[config.mk]
export PLATFORM = asap7
export DESIGN_NAME = digest_stream_ctrl
export DESIGN_NICKNAME = d
export VERILOG_FILES = /design/src/rtl/sha256_pkg.sv /design/src/rtl/digest_word_sel.sv /design/src/rtl/digest_stream_ctrl.sv
export SDC_FILE = /design/constraint.sdc
export NUM_CORES = 1
export LEC_CHECK = 0
export CAP_MARGIN = 20
export CORE_AREA = 2.5 2.5 33.8 34
export CORNER = BC
export CTS_BUF_LIST = BUFx16f_ASAP7_75t_R
export DETAILED_ROUTE_END_ITERATION = 16
export DIE_AREA = 0 0 36.3 36.5
export DONT_BUFFER_PORTS = 1
export SLEW_MARGIN = 20
export SYNTH_ARGS = -nofsm -noshare
export SYNTH_HDL_FRONTEND = slang
export SYNTH_SLANG_ARGS = --single-unit
[constraint.sdc]
# times in ps, capacitances in fF
create_clock -name clk -period 252 [get_ports clk]
set_input_delay 12.6 -clock clk [delete_from_list [all_inputs] [get_ports clk]]
set_output_delay 12.6 -clock clk [all_outputs]
set_load 5 [all_outputs]
[src/rtl/sha256_pkg.sv]
// Shared widths and FSM encoding for the digest streaming controller.
package sha256_pkg;

    localparam int WORD_W = 32;
    localparam int NWORDS = 8;
    localparam int IDX_W  = 3;

    typedef enum logic {
        IDLE = 1'b0,
        SEND = 1'b1
    } state_t;

endpackage

[src/rtl/digest_word_sel.sv]
// Combinational word selector: picks word idx from a packed digest, word 0 in the MSBs.
module digest_word_sel #(
    parameter int WORD_W = sha256_pkg::WORD_W,
    parameter int NWORDS = sha256_pkg::NWORDS,
    parameter int IDX_W  = sha256_pkg::IDX_W
) (
    input  logic [WORD_W*NWORDS-1:0] digest,
    input  logic [IDX_W-1:0]         idx,
    output logic [WORD_W-1:0]        word
);

    logic [WORD_W-1:0] words_s [NWORDS];

    for (genvar i = 0; i < NWORDS; i++) begin : g_split
        assign words_s[i] = digest[(NWORDS-1-i)*WORD_W +: WORD_W];
    end

    // Index into the unpacked word array
    always_comb begin
        word = words_s[idx];
    end

endmodule

[src/rtl/digest_stream_ctrl.sv]
// Streams wide digests out one word at a time, with a one-deep pending queue
// so a following digest can start on the cycle after the previous last word.
module digest_stream_ctrl
    import sha256_pkg::state_t;
    import sha256_pkg::IDLE;
    import sha256_pkg::SEND;
    import sha256_pkg::IDX_W;
#(
    parameter int WORD_W = sha256_pkg::WORD_W,
    parameter int NWORDS = sha256_pkg::NWORDS
) (
    input  logic                     clk,
    input  logic                     rst_n,
    input  logic                     dig_valid,
    output logic                     dig_ready,
    input  logic [WORD_W*NWORDS-1:0] dig_data,
    output logic                     out_valid,
    input  logic                     out_ready,
    output logic [WORD_W-1:0]        out_data,
    output logic [IDX_W-1:0]         out_idx,
    output logic                     out_last,
    input  logic                     abort,
    output logic                     busy
);

    localparam int DW = WORD_W * NWORDS;
    localparam logic [IDX_W-1:0] LAST_IDX = IDX_W'(NWORDS - 1);
    localparam logic [IDX_W-1:0] ONE_IDX  = IDX_W'(1);

    state_t            state_r;
    logic [DW-1:0]     active_r;
    logic [DW-1:0]     pend_r;
    logic              pend_full_r;
    logic [IDX_W-1:0]  cnt_r;
    logic [WORD_W-1:0] sel_word_s;
    logic              accept_s;
    logic              xfer_s;
    logic              last_xfer_s;

    digest_word_sel #(
        .WORD_W (WORD_W),
        .NWORDS (NWORDS),
        .IDX_W  (IDX_W)
    ) u_word_sel (
        .digest (active_r),
        .idx    (cnt_r),
        .word   (sel_word_s)
    );

    assign dig_ready   = ~pend_full_r & ~abort;
    assign accept_s    = dig_valid & dig_ready;
    assign xfer_s      = (state_r == SEND) & out_ready;
    assign last_xfer_s = xfer_s & (cnt_r == LAST_IDX);

    assign out_valid = (state_r == SEND);
    assign out_idx   = cnt_r;
    assign out_last  = (state_r == SEND) & (cnt_r == LAST_IDX);
    assign busy      = (state_r == SEND) | pend_full_r;

    // Hold out_data at zero while idle rather than exposing stale buffer content
    always_comb begin
        if (state_r == SEND) begin
            out_data = sel_word_s;
        end else begin
            out_data = {WORD_W{1'b0}};
        end
    end

    // Buffer, counter and FSM update; abort beats any simultaneous handshake
    always_ff @(posedge clk or negedge rst_n) begin
        if (!rst_n) begin
            state_r     <= IDLE;
            active_r    <= {DW{1'b0}};
            pend_r      <= {DW{1'b0}};
            pend_full_r <= 1'b0;
            cnt_r       <= {IDX_W{1'b0}};
        end else if (abort) begin
            state_r     <= IDLE;
            active_r    <= {DW{1'b0}};
            pend_r      <= {DW{1'b0}};
            pend_full_r <= 1'b0;
            cnt_r       <= {IDX_W{1'b0}};
        end else begin
            case (state_r)
                IDLE: begin
                    if (accept_s) begin
                        active_r <= dig_data;
                        cnt_r    <= {IDX_W{1'b0}};
                        state_r  <= SEND;
                    end
                end
                SEND: begin
                    if (last_xfer_s) begin
                        cnt_r <= {IDX_W{1'b0}};
                        // dig_ready is low whenever pending is full, so no accept here
                        if (pend_full_r) begin
                            active_r    <= pend_r;
                            pend_r      <= {DW{1'b0}};
                            pend_full_r <= 1'b0;
                        end else if (accept_s) begin
                            active_r <= dig_data;
                        end else begin
                            active_r <= {DW{1'b0}};
                            state_r  <= IDLE;
                        end
                    end else begin
                        if (xfer_s) begin
                            cnt_r <= cnt_r + ONE_IDX;
                        end
                        if (accept_s) begin
                            pend_r      <= dig_data;
                            pend_full_r <= 1'b1;
                        end
                    end
                end
                default: begin
                    state_r     <= IDLE;
                    active_r    <= {DW{1'b0}};
                    pend_r      <= {DW{1'b0}};
                    pend_full_r <= 1'b0;
                    cnt_r       <= {IDX_W{1'b0}};
                end
            endcase
        end
    end

endmodule

==> results of run 1 <==
[metrics by stage]
stage / util / worst slack [ps] / hold slack [ps] / TNS (ps) / instance area (sq um)
4_1_cts: 0.490 / -26.1 / -50.2 / -641 / 475
3_3_place_gp: 0.424 / 9.94 / -3.54 / 0 / 411
5_1_grt: 0.564 / -35.8 / 0.874 / -2197 / 547
2_1_floorplan: - / 53.5 / -4.30 / 0 / 411
6_report: 0.564 / -56.9 / 4.75 / -6516 / 547
3_5_place_dp: 0.424 / 8.05 / -3.52 / 0 / 411
[area by class of cell]
class                   instances  share of cell area
flip-flops and latches        517               0.359
multi-input cells            1405               0.270
repair buffers               1641               0.252
inverters                     522              0.0421
tie cells                     517              0.0414
clock buffers                  29              0.0170
well taps                     288              0.0154
clock inverters                23             0.00363
[power by group through the flow]
stage	Clock, mW	Sequential (mW)	Combinational [mW]
global placement	0	2.90	1.87
detailed placement	0	2.90	1.88
global route	2.37	2.86	2.75
CTS	2.29	2.85	2.18
floorplan	0	2.86	1.59
finish	2.28	2.85	2.67
[worst min-delay path, delay by kind of cell]
family	cells	cell delay, ps
AO/OA/AOI/OAI	1	16
buffers and inverters	5	59
[repair_timing]
action                                  in CTS  in global routing
pin swaps                                   39                 33
endpoints found under the setup margin      32                348
resized for setup                           79                119
setup buffers                                4                 44
endpoints found under the hold margin      729                378
hold buffers                               685                756
cloned                                       4                 38
[metal layers]
layer	track usage	vias to the layer above
M1	-	13100
M2	0.247	20300
M3	0.205	4131
M4	0.0283	519
M5	0.0354	4
M6	0.0000459	2
M7	0.00128	-
[registers in the layout, summed over array words and instances (netlist names)]
signal       cells
pend_r         256
out_idx          3
pend_full_r      1
out_valid        1
active_r       256
[cells by family (layout without fill, tap and decap cells)]
kind of cell | count (synthesis) | after routing | synth area share
simple gates | 211 | 211 | 0.0476
other cells | 1 | 517 | 0.000113
buf+inv | 825 | 2215 | 0.120
compound gates | 1194 | 1194 | 0.328
flops | 517 | 517 | 0.504
[cells in the mapped netlist, drive strengths merged]
cell type  number
INV           522
DFFASRHQN     517
AO32          512
AO21          321
BUF           303
OA21          258
AND2           69
NAND2          67
OA211          66
AND3           36
OR3            34
AOI22          32
OAI21           2
OR4             2
AO211           1
AO22            1
NOR2            1
OA31            1
OR2             1
OR5             1
TIEHI           1
[path summary, 6_finish.rpt]
check / start / endpoint / slack (ps) / cells past startpoint
worst max-delay path: rst_n / pend_r[99] / -57 / 10
worst min-delay path: dig_data[234] / pend_r[234] / 5 / 6
worst max register to register: out_idx[0] / active_r[132] / -18 / 13
worst min register to register: pend_r[215] / pend_r[215] / 46 / 2
max in group clk: out_idx[0] / out_data[1] / -29 / 6
min in group asynchronous: rst_n / pend_r[230] / 11 / 7
==> impl_metrics.json, run 1 <==
{
  "synth_warnings": 1,
  "max_stage_delay_ps": 53,
  "clock_latency_ps": 71,
  "final_cell_mix": "BUFx2, INVx1, DFFASRHQNx1, TIEHIx1, AO32x1",
  "clock-sinks": 517,
  "die_w_um": 36.3,
  "fillers": 4413,
  "combPwrFrac": 0.342,
  "worst_pin_slew_ps": 314,
  "synth_top_cell_area_share": 0.504,
  "top_layer_used": "M7",
  "vdd_drop_max_uv": 7400,
  "syn_inst": 2748,
  "cp_top_family": "buffers and inverters",
  "powerDensity_nw_per_um2": 14300,
  "wl_m2_um": 4390,
  "cts_tree": "built",
  "violations": "setup timing",
  "intPower_mw": 5.16,
  "p_leak_nw": 270,
  "ys_seq_elements": 517,
  "post-route-period-util": 1.23,
  "dr_wl_m3_um": 6900,
  "place_congestion": 0.603,
  "grt_max_degree": 208,
  "yosys.area.top_type": "DFFASRHQNx1",
  "maxSlewHeadroom": 0.0195,
  "grt_use_total": 0.105,
  "die_area_sq_um": 1320,
  "finClkSkew_ps": 9.75,
  "antenna_left": 0,
  "drt-pass1-iter-count": 5,
  "ys_seq_area_frac": 0.504,
  "crit_arrival_ps": 389,
  "p_sw_frac": 0.338,
  "max-cap-violations": 0,
  "status": "finished with violations",
  "path_clk_slew_ps": 14,
  "io_buffer_count": 0,
  "synth.top_cells.by_area": "DFFASRHQNx1, AO32x1, AO21x1, OA21x2, INVx1",
  "setup.worst_path.start_class": "input pin",
  "root_buffer": "BUFx16f",
  "slowest_stage": "BUFx24",
  "rows": 115,
  "final_max_slew_viol_count": 0,
  "dp_cells": 3358,
  "power_mw": 7.80,
  "seqPwrFrac": 0.366,
  "syn_avg_cell_area_sq_um": 0.141,
  "initial_utilization": 0.401,
  "wl_um": 14000,
  "wl_per_cell_um": 2.84,
  "rsz0062_at_grt": "true",
  "p_sw_mw": 2.64,
  "path_max_fanout": 116,
  "ios": 300,
  "finalWorstPathRequiredPeriod_ps": 309,
  "drt-initial-drc-count": 1416,
  "clock_path_buffers": 3,
  "overflow": 0,
  "worst_slack_ps": -56.9,
  "crit_chain": "BUFx2 > BUFx2 > BUFx2 > BUFx2 > BUFx2 > BUFx2 > BUFx24 > BUFx16f > BUFx24 > BUFx24",
  "path_common_cell": "BUFx2",
  "crit_required_ps": 332,
  "dpl.hpwl_um": 8380,
  "syn-cell-area_sq_um": 389,
  "insertedDiodeCount": 0,
  "critPathCaptureType": "async pin",
  "synthDistinctLibCells": 25,
  "via_per_inst": 7.69,
  "finalSetupViolCount": 319,
  "num_vias": 38000,
  "core_sq_um": 969,
  "finalNonFillerCells": 4942,
  "regArea_sq_um": 196,
  "cts_buffers": 28,
  "grt_pass1_wl_um": 17700,
  "area_growth_pct": 40.7,
  "clkPwrFrac": 0.293,
  "hold_path.class": "input pin to flop",
  "multiInputGateArea_sq_um": 147,
  "setup.worst_path.class": "input pin to async pin",
  "layout_commonest_cell": "BUFx2",
  "dieHeight_um": 36.5,
  "hold_viol": 0,
  "grt_pass1_vias": 29000,
  "h-tree-depth": 1,
  "drive_above_1_share": 0.460,
  "max_clock_freq_mhz": 3240,
  "route.detailed.drc": 0,
  "fin_nets": 4893,
  "route.m4.wl_um": 1980,
  "critPathBufInv": 10
}
Power figures use the tool's default switching activity.
==> run 2, diff against run 1 <==
--- a/config.mk
+++ b/config.mk
@@ -5,13 +5,14 @@
 export SDC_FILE = /design/constraint.sdc
 export NUM_CORES = 1
 export LEC_CHECK = 0
+export BUFFER_PORTS_ARGS = -buffer_cell BUFx2_ASAP7_75t_R
 export CAP_MARGIN = 20
-export CORE_AREA = 2.5 2.5 33.8 34
+export CORE_AREA = 2.5 2.5 28.1 28.3
 export CORNER = BC
 export CTS_BUF_LIST = BUFx16f_ASAP7_75t_R
 export DETAILED_ROUTE_END_ITERATION = 16
-export DIE_AREA = 0 0 36.3 36.5
-export DONT_BUFFER_PORTS = 1
+export DIE_AREA = 0 0 30.6 30.8
+export PLACE_DENSITY = 0.82
 export SLEW_MARGIN = 20
 export SYNTH_ARGS = -nofsm -noshare
 export SYNTH_HDL_FRONTEND = slang
==> run 2 against run 1 <==
Net effect:
- the flow finishes with violations (hold timing, setup timing)
- sequential power is essentially flat
- die area shrank 29%
- global-route usage grew 4.6 points
- final area shrank 3.4%
- sequential cell count is the same
- combinational power shrank 4%
- register-to-register slack lost 21 ps
- non-clock buffer count shrank 175
- clock-buffer cell count shrank 2
==> impl_metrics.json, run 2 (same netlist as run 1, synthesis figures left out) <==
{
  "dpl.hpwl_um": 7820,
  "clock-sinks": 517,
  "seqPwrFrac": 0.378,
  "critPathBufInv": 5,
  "vdd_drop_max_uv": 8300,
  "wl_um": 14200,
  "clock_path_buffers": 3,
  "cts_buffers": 26,
  "core_sq_um": 648,
  "layout_commonest_cell": "BUFx2",
  "final_cell_mix": "BUFx2, INVx1, DFFASRHQNx1, TIEHIx1, AO32x1",
  "clkPwrFrac": 0.285,
  "multiInputGateArea_sq_um": 147,
  "grt_pass1_wl_um": 18400,
  "via_per_inst": 8.33,
  "num_vias": 39300,
  "worst_pin_slew_ps": 173,
  "drt-pass1-iter-count": 5,
  "path_common_cell": "BUFx6f",
  "grt_max_degree": 145,
  "violations": "hold timing, setup timing",
  "path_clk_slew_ps": 21,
  "wl_per_cell_um": 3.01,
  "overflow": 0,
  "finalWorstPathRequiredPeriod_ps": 291,
  "drive_above_1_share": 0.431,
  "post-route-period-util": 1.16,
  "crit_chain": "BUFx6f > BUFx6f > BUFx6f > OR4x1 > BUFx3 > OAI21x1 > AO22x2 > BUFx12f > AO32x1",
  "path_max_fanout": 69,
  "dieHeight_um": 30.8,
  "rows": 94,
  "fin_nets": 4717,
  "hold_viol": 1,
  "dr_wl_m3_um": 6760,
  "slowest_stage": "DFFASRHQNx1",
  "maxSlewHeadroom": 0.460,
  "die_w_um": 30.6,
  "regArea_sq_um": 196,
  "intPower_mw": 4.97,
  "cts_tree": "built",
  "place_congestion": 0.611,
  "clock_latency_ps": 67,
  "insertedDiodeCount": 0,
  "grt_pass1_vias": 31600,
  "setup.worst_path.class": "flop to flop",
  "hold_slack_ps": -0.122,
  "max_stage_delay_ps": 46,
  "rsz0062_at_grt": "true",
  "route.m4.wl_um": 3070,
  "crit_arrival_ps": 341,
  "io_buffer_count": 299,
  "powerDensity_nw_per_um2": 14400,
  "max_clock_freq_mhz": 3430,
  "pre_cts_slack_ps": 15.6,
  "hold_path.class": "input pin to flop",
  "p_leak_nw": 261,
  "route.detailed.drc": 0,
  "finalSetupViolCount": 366,
  "drt-initial-drc-count": 1595,
  "combPwrFrac": 0.337,
  "p_sw_frac": 0.344,
  "worst_slack_ps": -39.3,
  "finClkSkew_ps": 10.7,
  "critPathCaptureType": "flop",
  "top_layer_used": "M7",
  "ios": 300,
  "area_growth_pct": 35.9,
  "initial_utilization": 0.599,
  "max-cap-violations": 0,
  "die_area_sq_um": 942,
  "final_max_slew_viol_count": 0,
  "power_mw": 7.58,
  "h-tree-depth": 1,
  "crit_required_ps": 301,
  "wl_m2_um": 3270,
  "setup.worst_path.start_class": "flop",
  "antenna_left": 0,
  "fillers": 2363,
  "cp_top_family": "buffers and inverters",
  "root_buffer": "BUFx16f",
  "status": "finished with violations",
  "grt_use_total": 0.152,
  "p_sw_mw": 2.61
}
run 2: metrics by stage:
step / hold slack, ps / instances / utilization / cell area (sq um) / setup TNS [ps]
2_1_floorplan: -4.30 / 3264 / - / 411 / 0
3_3_place_gp: 19.7 / 3579 / 0.660 / 428 / 0
3_5_place_dp: 19.8 / 3579 / 0.660 / 428 / 0
4_1_cts: -26.3 / 4381 / 0.766 / 497 / -757
5_1_grt: -0.240 / 4712 / 0.815 / 528 / -5520
6_report: -0.122 / 4712 / 0.815 / 528 / -5545
run 2: timing repair:
item,in CTS,in global routing
hold endpoints to repair,667,174
gates cloned,10,25
resized for setup,98,121
pin swaps,54,194
setup endpoints to repair,32,432
hold buffers,732,278
setup buffers,12,28
run 2: path summary, 6_finish.rpt:
| path | from | cells after the start | end | slack [ps] |
|---|---|---|---|---|
| max | out_idx[0] | 9 | pend_r[87] | -39 |
| min | dig_data[151] | 5 | pend_r[151] | -0.1 |
| max reg2reg | out_idx[0] | 9 | pend_r[87] | -39 |
| min reg2reg | pend_r[224] | 2 | pend_r[224] | 46 |
| max in group asynchronous | rst_n | 6 | pend_r[121] | 119 |
| min in group asynchronous | rst_n | 5 | pend_r[183] | 8 |
run 2: layout make-up:
class | count | share of cell area
flip-flops and latches | 517 | 0.371
multi-input cells | 1406 | 0.278
repair buffers | 1466 | 0.232
clock inverters | 21 | 0.00293
inverters | 522 | 0.0435
well taps | 236 | 0.0130
clock buffers | 27 | 0.0164
tie cells | 517 | 0.0428
run 2: routing by layer:
metal  up-vias  track usage
M1       12700            -
M2       19400        0.334
M3        6173        0.299
M4         872       0.0590
M5          28       0.0552
M6           6            0
M7           -            0
run 2: power by group through the flow:
stage               sequential [mW]  clock [mW]  combinational [mW]
floorplan                      2.86           0                1.59
global placement               2.90           0                1.94
detailed placement             2.90           0                1.97
CTS                            2.85        2.13                2.27
global route                   2.87        2.21                2.60
finish                         2.87        2.16                2.55
run 2: tightest hold or removal path: cells and delay by family:
kind	cells	cell delay (ps)
AO/OA/AOI/OAI	1	16
buffers and inverters	4	48
==> run 3, diff against run 2 <==
--- a/config.mk
+++ b/config.mk
@@ -7,12 +7,12 @@
 export LEC_CHECK = 0
 export BUFFER_PORTS_ARGS = -buffer_cell BUFx2_ASAP7_75t_R
 export CAP_MARGIN = 20
-export CORE_AREA = 2.5 2.5 28.1 28.3
+export CORE_AREA = 2.5 2.5 27.1 27.3
 export CORNER = BC
 export CTS_BUF_LIST = BUFx16f_ASAP7_75t_R
 export DETAILED_ROUTE_END_ITERATION = 16
-export DIE_AREA = 0 0 30.6 30.8
-export PLACE_DENSITY = 0.82
+export DIE_AREA = 0 0 29.6 29.8
+export PLACE_DENSITY = 0.88
 export SLEW_MARGIN = 20
 export SYNTH_ARGS = -nofsm -noshare
 export SYNTH_HDL_FRONTEND = slang
==> constraint.sdc (replaced) <==
# times in ps, capacitances in fF
create_clock -name clk -period 340 [get_ports clk]
set_input_delay 17 -clock clk [delete_from_list [all_inputs] [get_ports clk]]
set_output_delay 17 -clock clk [all_outputs]
set_load 5 [all_outputs]
==> run 3 against run 2 <==
Net effect:
- the run still ends with hold timing, setup timing unresolved
- worst setup slack improved by 6.7 ps
- power shrank 29%
- first-iteration DRC count grew 7.2%
- die area decreased by 6.4%
- final cell count shrank 7.7%
- critical path depth shrank 3
- clock skew shrank 1.3 ps
- sequential share of layout area up 2.8 points
- critical path type is now flop to output port
- critical endpoint is now out_data[12]
- largest cell class unchanged
==> impl_metrics.json, run 3 (same netlist as run 1, synthesis figures left out) <==
{
  "status": "finished with violations",
  "violations": "hold timing, setup timing",
  "crit_arrival_ps": 356,
  "drive_above_1_share": 0.386,
  "hold_path.class": "input pin to async pin",
  "dr_wl_m3_um": 6230,
  "rows": 91,
  "powerDensity_nw_per_um2": 11000,
  "hold_viol": 39,
  "finClkSkew_ps": 9.38,
  "worstReg2RegStart": "out_idx[0]",
  "dieHeight_um": 29.8,
  "wl_m2_um": 2910,
  "grt_use_total": 0.158,
  "critPathCaptureType": "output port",
  "finalSetupViolCount": 30,
  "area_growth_pct": 26.5,
  "finalWorstPathRequiredPeriod_ps": 373,
  "p_sw_frac": 0.340,
  "rrSetupSlack_ps": 35,
  "clock_path_buffers": 3,
  "route.detailed.drc": 0,
  "drt-pass1-iter-count": 5,
  "die_w_um": 29.6,
  "io_buffer_count": 299,
  "p_leak_nw": 226,
  "ios": 300,
  "slowest_stage": "DFFASRHQNx1",
  "path_max_fanout": 99,
  "intPower_mw": 3.56,
  "dpl.hpwl_um": 7630,
  "vdd_drop_max_uv": 5820,
  "combPwrFrac": 0.317,
  "antenna_left": 0,
  "fin_nets": 4411,
  "h-tree-depth": 1,
  "final_max_slew_viol_count": 0,
  "root_buffer": "BUFx16f",
  "place_congestion": 0.606,
  "die_area_sq_um": 882,
  "setup.worst_path.start_class": "flop",
  "max_stage_delay_ps": 60,
  "wl_um": 12500,
  "grt_max_degree": 198,
  "reg2regPathDepth": 6,
  "wl_per_cell_um": 2.86,
  "clock-sinks": 517,
  "layout_commonest_cell": "BUFx2",
  "critPathBufInv": 2,
  "grt_pass1_wl_um": 17900,
  "insertedDiodeCount": 0,
  "clock_latency_ps": 67,
  "hold_slack_ps": -5.42,
  "dpl-instance-area_sq_um": 423,
  "cp-startpoint": "out_idx[0]",
  "drt-initial-drc-count": 1710,
  "seqPwrFrac": 0.392,
  "fillers": 2257,
  "via_per_inst": 8.39,
  "p_sw_mw": 1.84,
  "cts_tree": "built",
  "final_cell_mix": "BUFx2, INVx1, DFFASRHQNx1, TIEHIx1, AO32x1",
  "cts_buffers": 26,
  "clkPwrFrac": 0.291,
  "core_sq_um": 602,
  "fin_area_sq_um": 492,
  "route.m4.wl_um": 2630,
  "power_mw": 5.40,
  "max_clock_freq_mhz": 2680,
  "path_clk_slew_ps": 17,
  "max-cap-violations": 0,
  "final_util": 0.816,
  "post-route-period-util": 1.10,
  "setup.worst_path.class": "flop to output port",
  "cp_top_family": "simple AND/OR/NAND/NOR gates",
  "cts_setup_buffers": 0,
  "grt_pass1_vias": 31400,
  "worst_pin_slew_ps": 288,
  "maxSlewHeadroom": 0.100,
  "overflow": 0,
  "crit_chain": "BUFx24 > NAND2x1 > OA211x2 > OR3x1 > AND3x1 > BUFx2",
  "setup_tns_ps": -513,
  "initial_utilization": 0.645,
  "reg2reg_to": "active_r[179]",
  "num_vias": 36500,
  "worst_slack_ps": -32.6,
  "crit_required_ps": 323
}
==> run 3: cell types whose count changed in the layout (fill, tap and decap cells not counted), moves of 4 or more <==
cell,change
BUFx4f,-7
AND2x2,+7
AO21x2,-6
BUFx6f,-41
BUFx2,-189
BUFx12f,-38
AND2x4,-7
BUFx3,-24
INVx1,+4
AO21x1,+6
==> run 3: cell type report <==
| cell class | instances | area, sq um | share of cell area |
|---|---|---|---|
| Multi-Input combinational cell | 1405 | 146 | 0.298 |
| Inverter | 522 | 22.9 | 0.0466 |
| Tie cell | 517 | 22.6 | 0.0460 |
| Tap cell | 182 | 5.31 | 0.0108 |
| Clock buffer | 27 | 8.66 | 0.0176 |
| Timing Repair Buffer | 1161 | 88.5 | 0.180 |
| Clock inverter | 20 | 1.27 | 0.00258 |
| Sequential cell | 517 | 196 | 0.399 |
==> run 3: power groups by stage <==
stage          clock network (mW)  logic, mW  registers [mW]
5_1_grt                      1.61       1.76            2.12
3_5_place_dp                    0       1.44            2.15
4_1_cts                      1.55       1.63            2.11
2_1_floorplan                   0       1.18            2.12
3_3_place_gp                    0       1.42            2.14
6_report                     1.57       1.71            2.11
==> run 3: how the worst max path moves through the flow <==
| stage | slack [ps] | depth (start not counted) | endpoint |
|---|---|---|---|
| floorplan | 141 | 6 | out_data[24] |
| global placement | 73 | 6 | active_r[43] |
| detailed placement | 68 | 6 | active_r[238] |
| CTS | 8 | 6 | out_data[30] |
| global route | -48 | 6 | out_data[17] |
| finish | -33 | 6 | out_data[12] |
==> run 3: metrics by stage <==
stage               instances  worst slack, ps
floorplan                3264              141
global placement         3514             72.6
detailed placement       3514             67.9
CTS                      4275             8.41
global route             4351            -48.1
finish                   4351            -32.6
==> run 3: what timing repair did <==
action                                  CTS  global route
gates resized for setup                   0             9
endpoints found under the setup margin    0            88
hold buffers                            714            75
endpoints found under the hold margin   565            54
==> run 3: worst min-delay path, stage by stage <==
cell    delay, ps
BUFx2          10
BUFx2          12
BUFx8          19
BUFx6f         25
==> run 3: per-layer routing <==
| metal | track usage | share of wire | vias to the layer above |
|---|---|---|---|
| M1 | - | - | 12100 |
| M2 | 0.336 | 0.23 | 18500 |
| M3 | 0.329 | 0.50 | 5288 |
| M4 | 0.0602 | 0.21 | 609 |
| M5 | 0.0476 | 0.055 | 20 |
| M6 | 0 | 0.00088 | 8 |
| M7 | 0 | 0 | - |
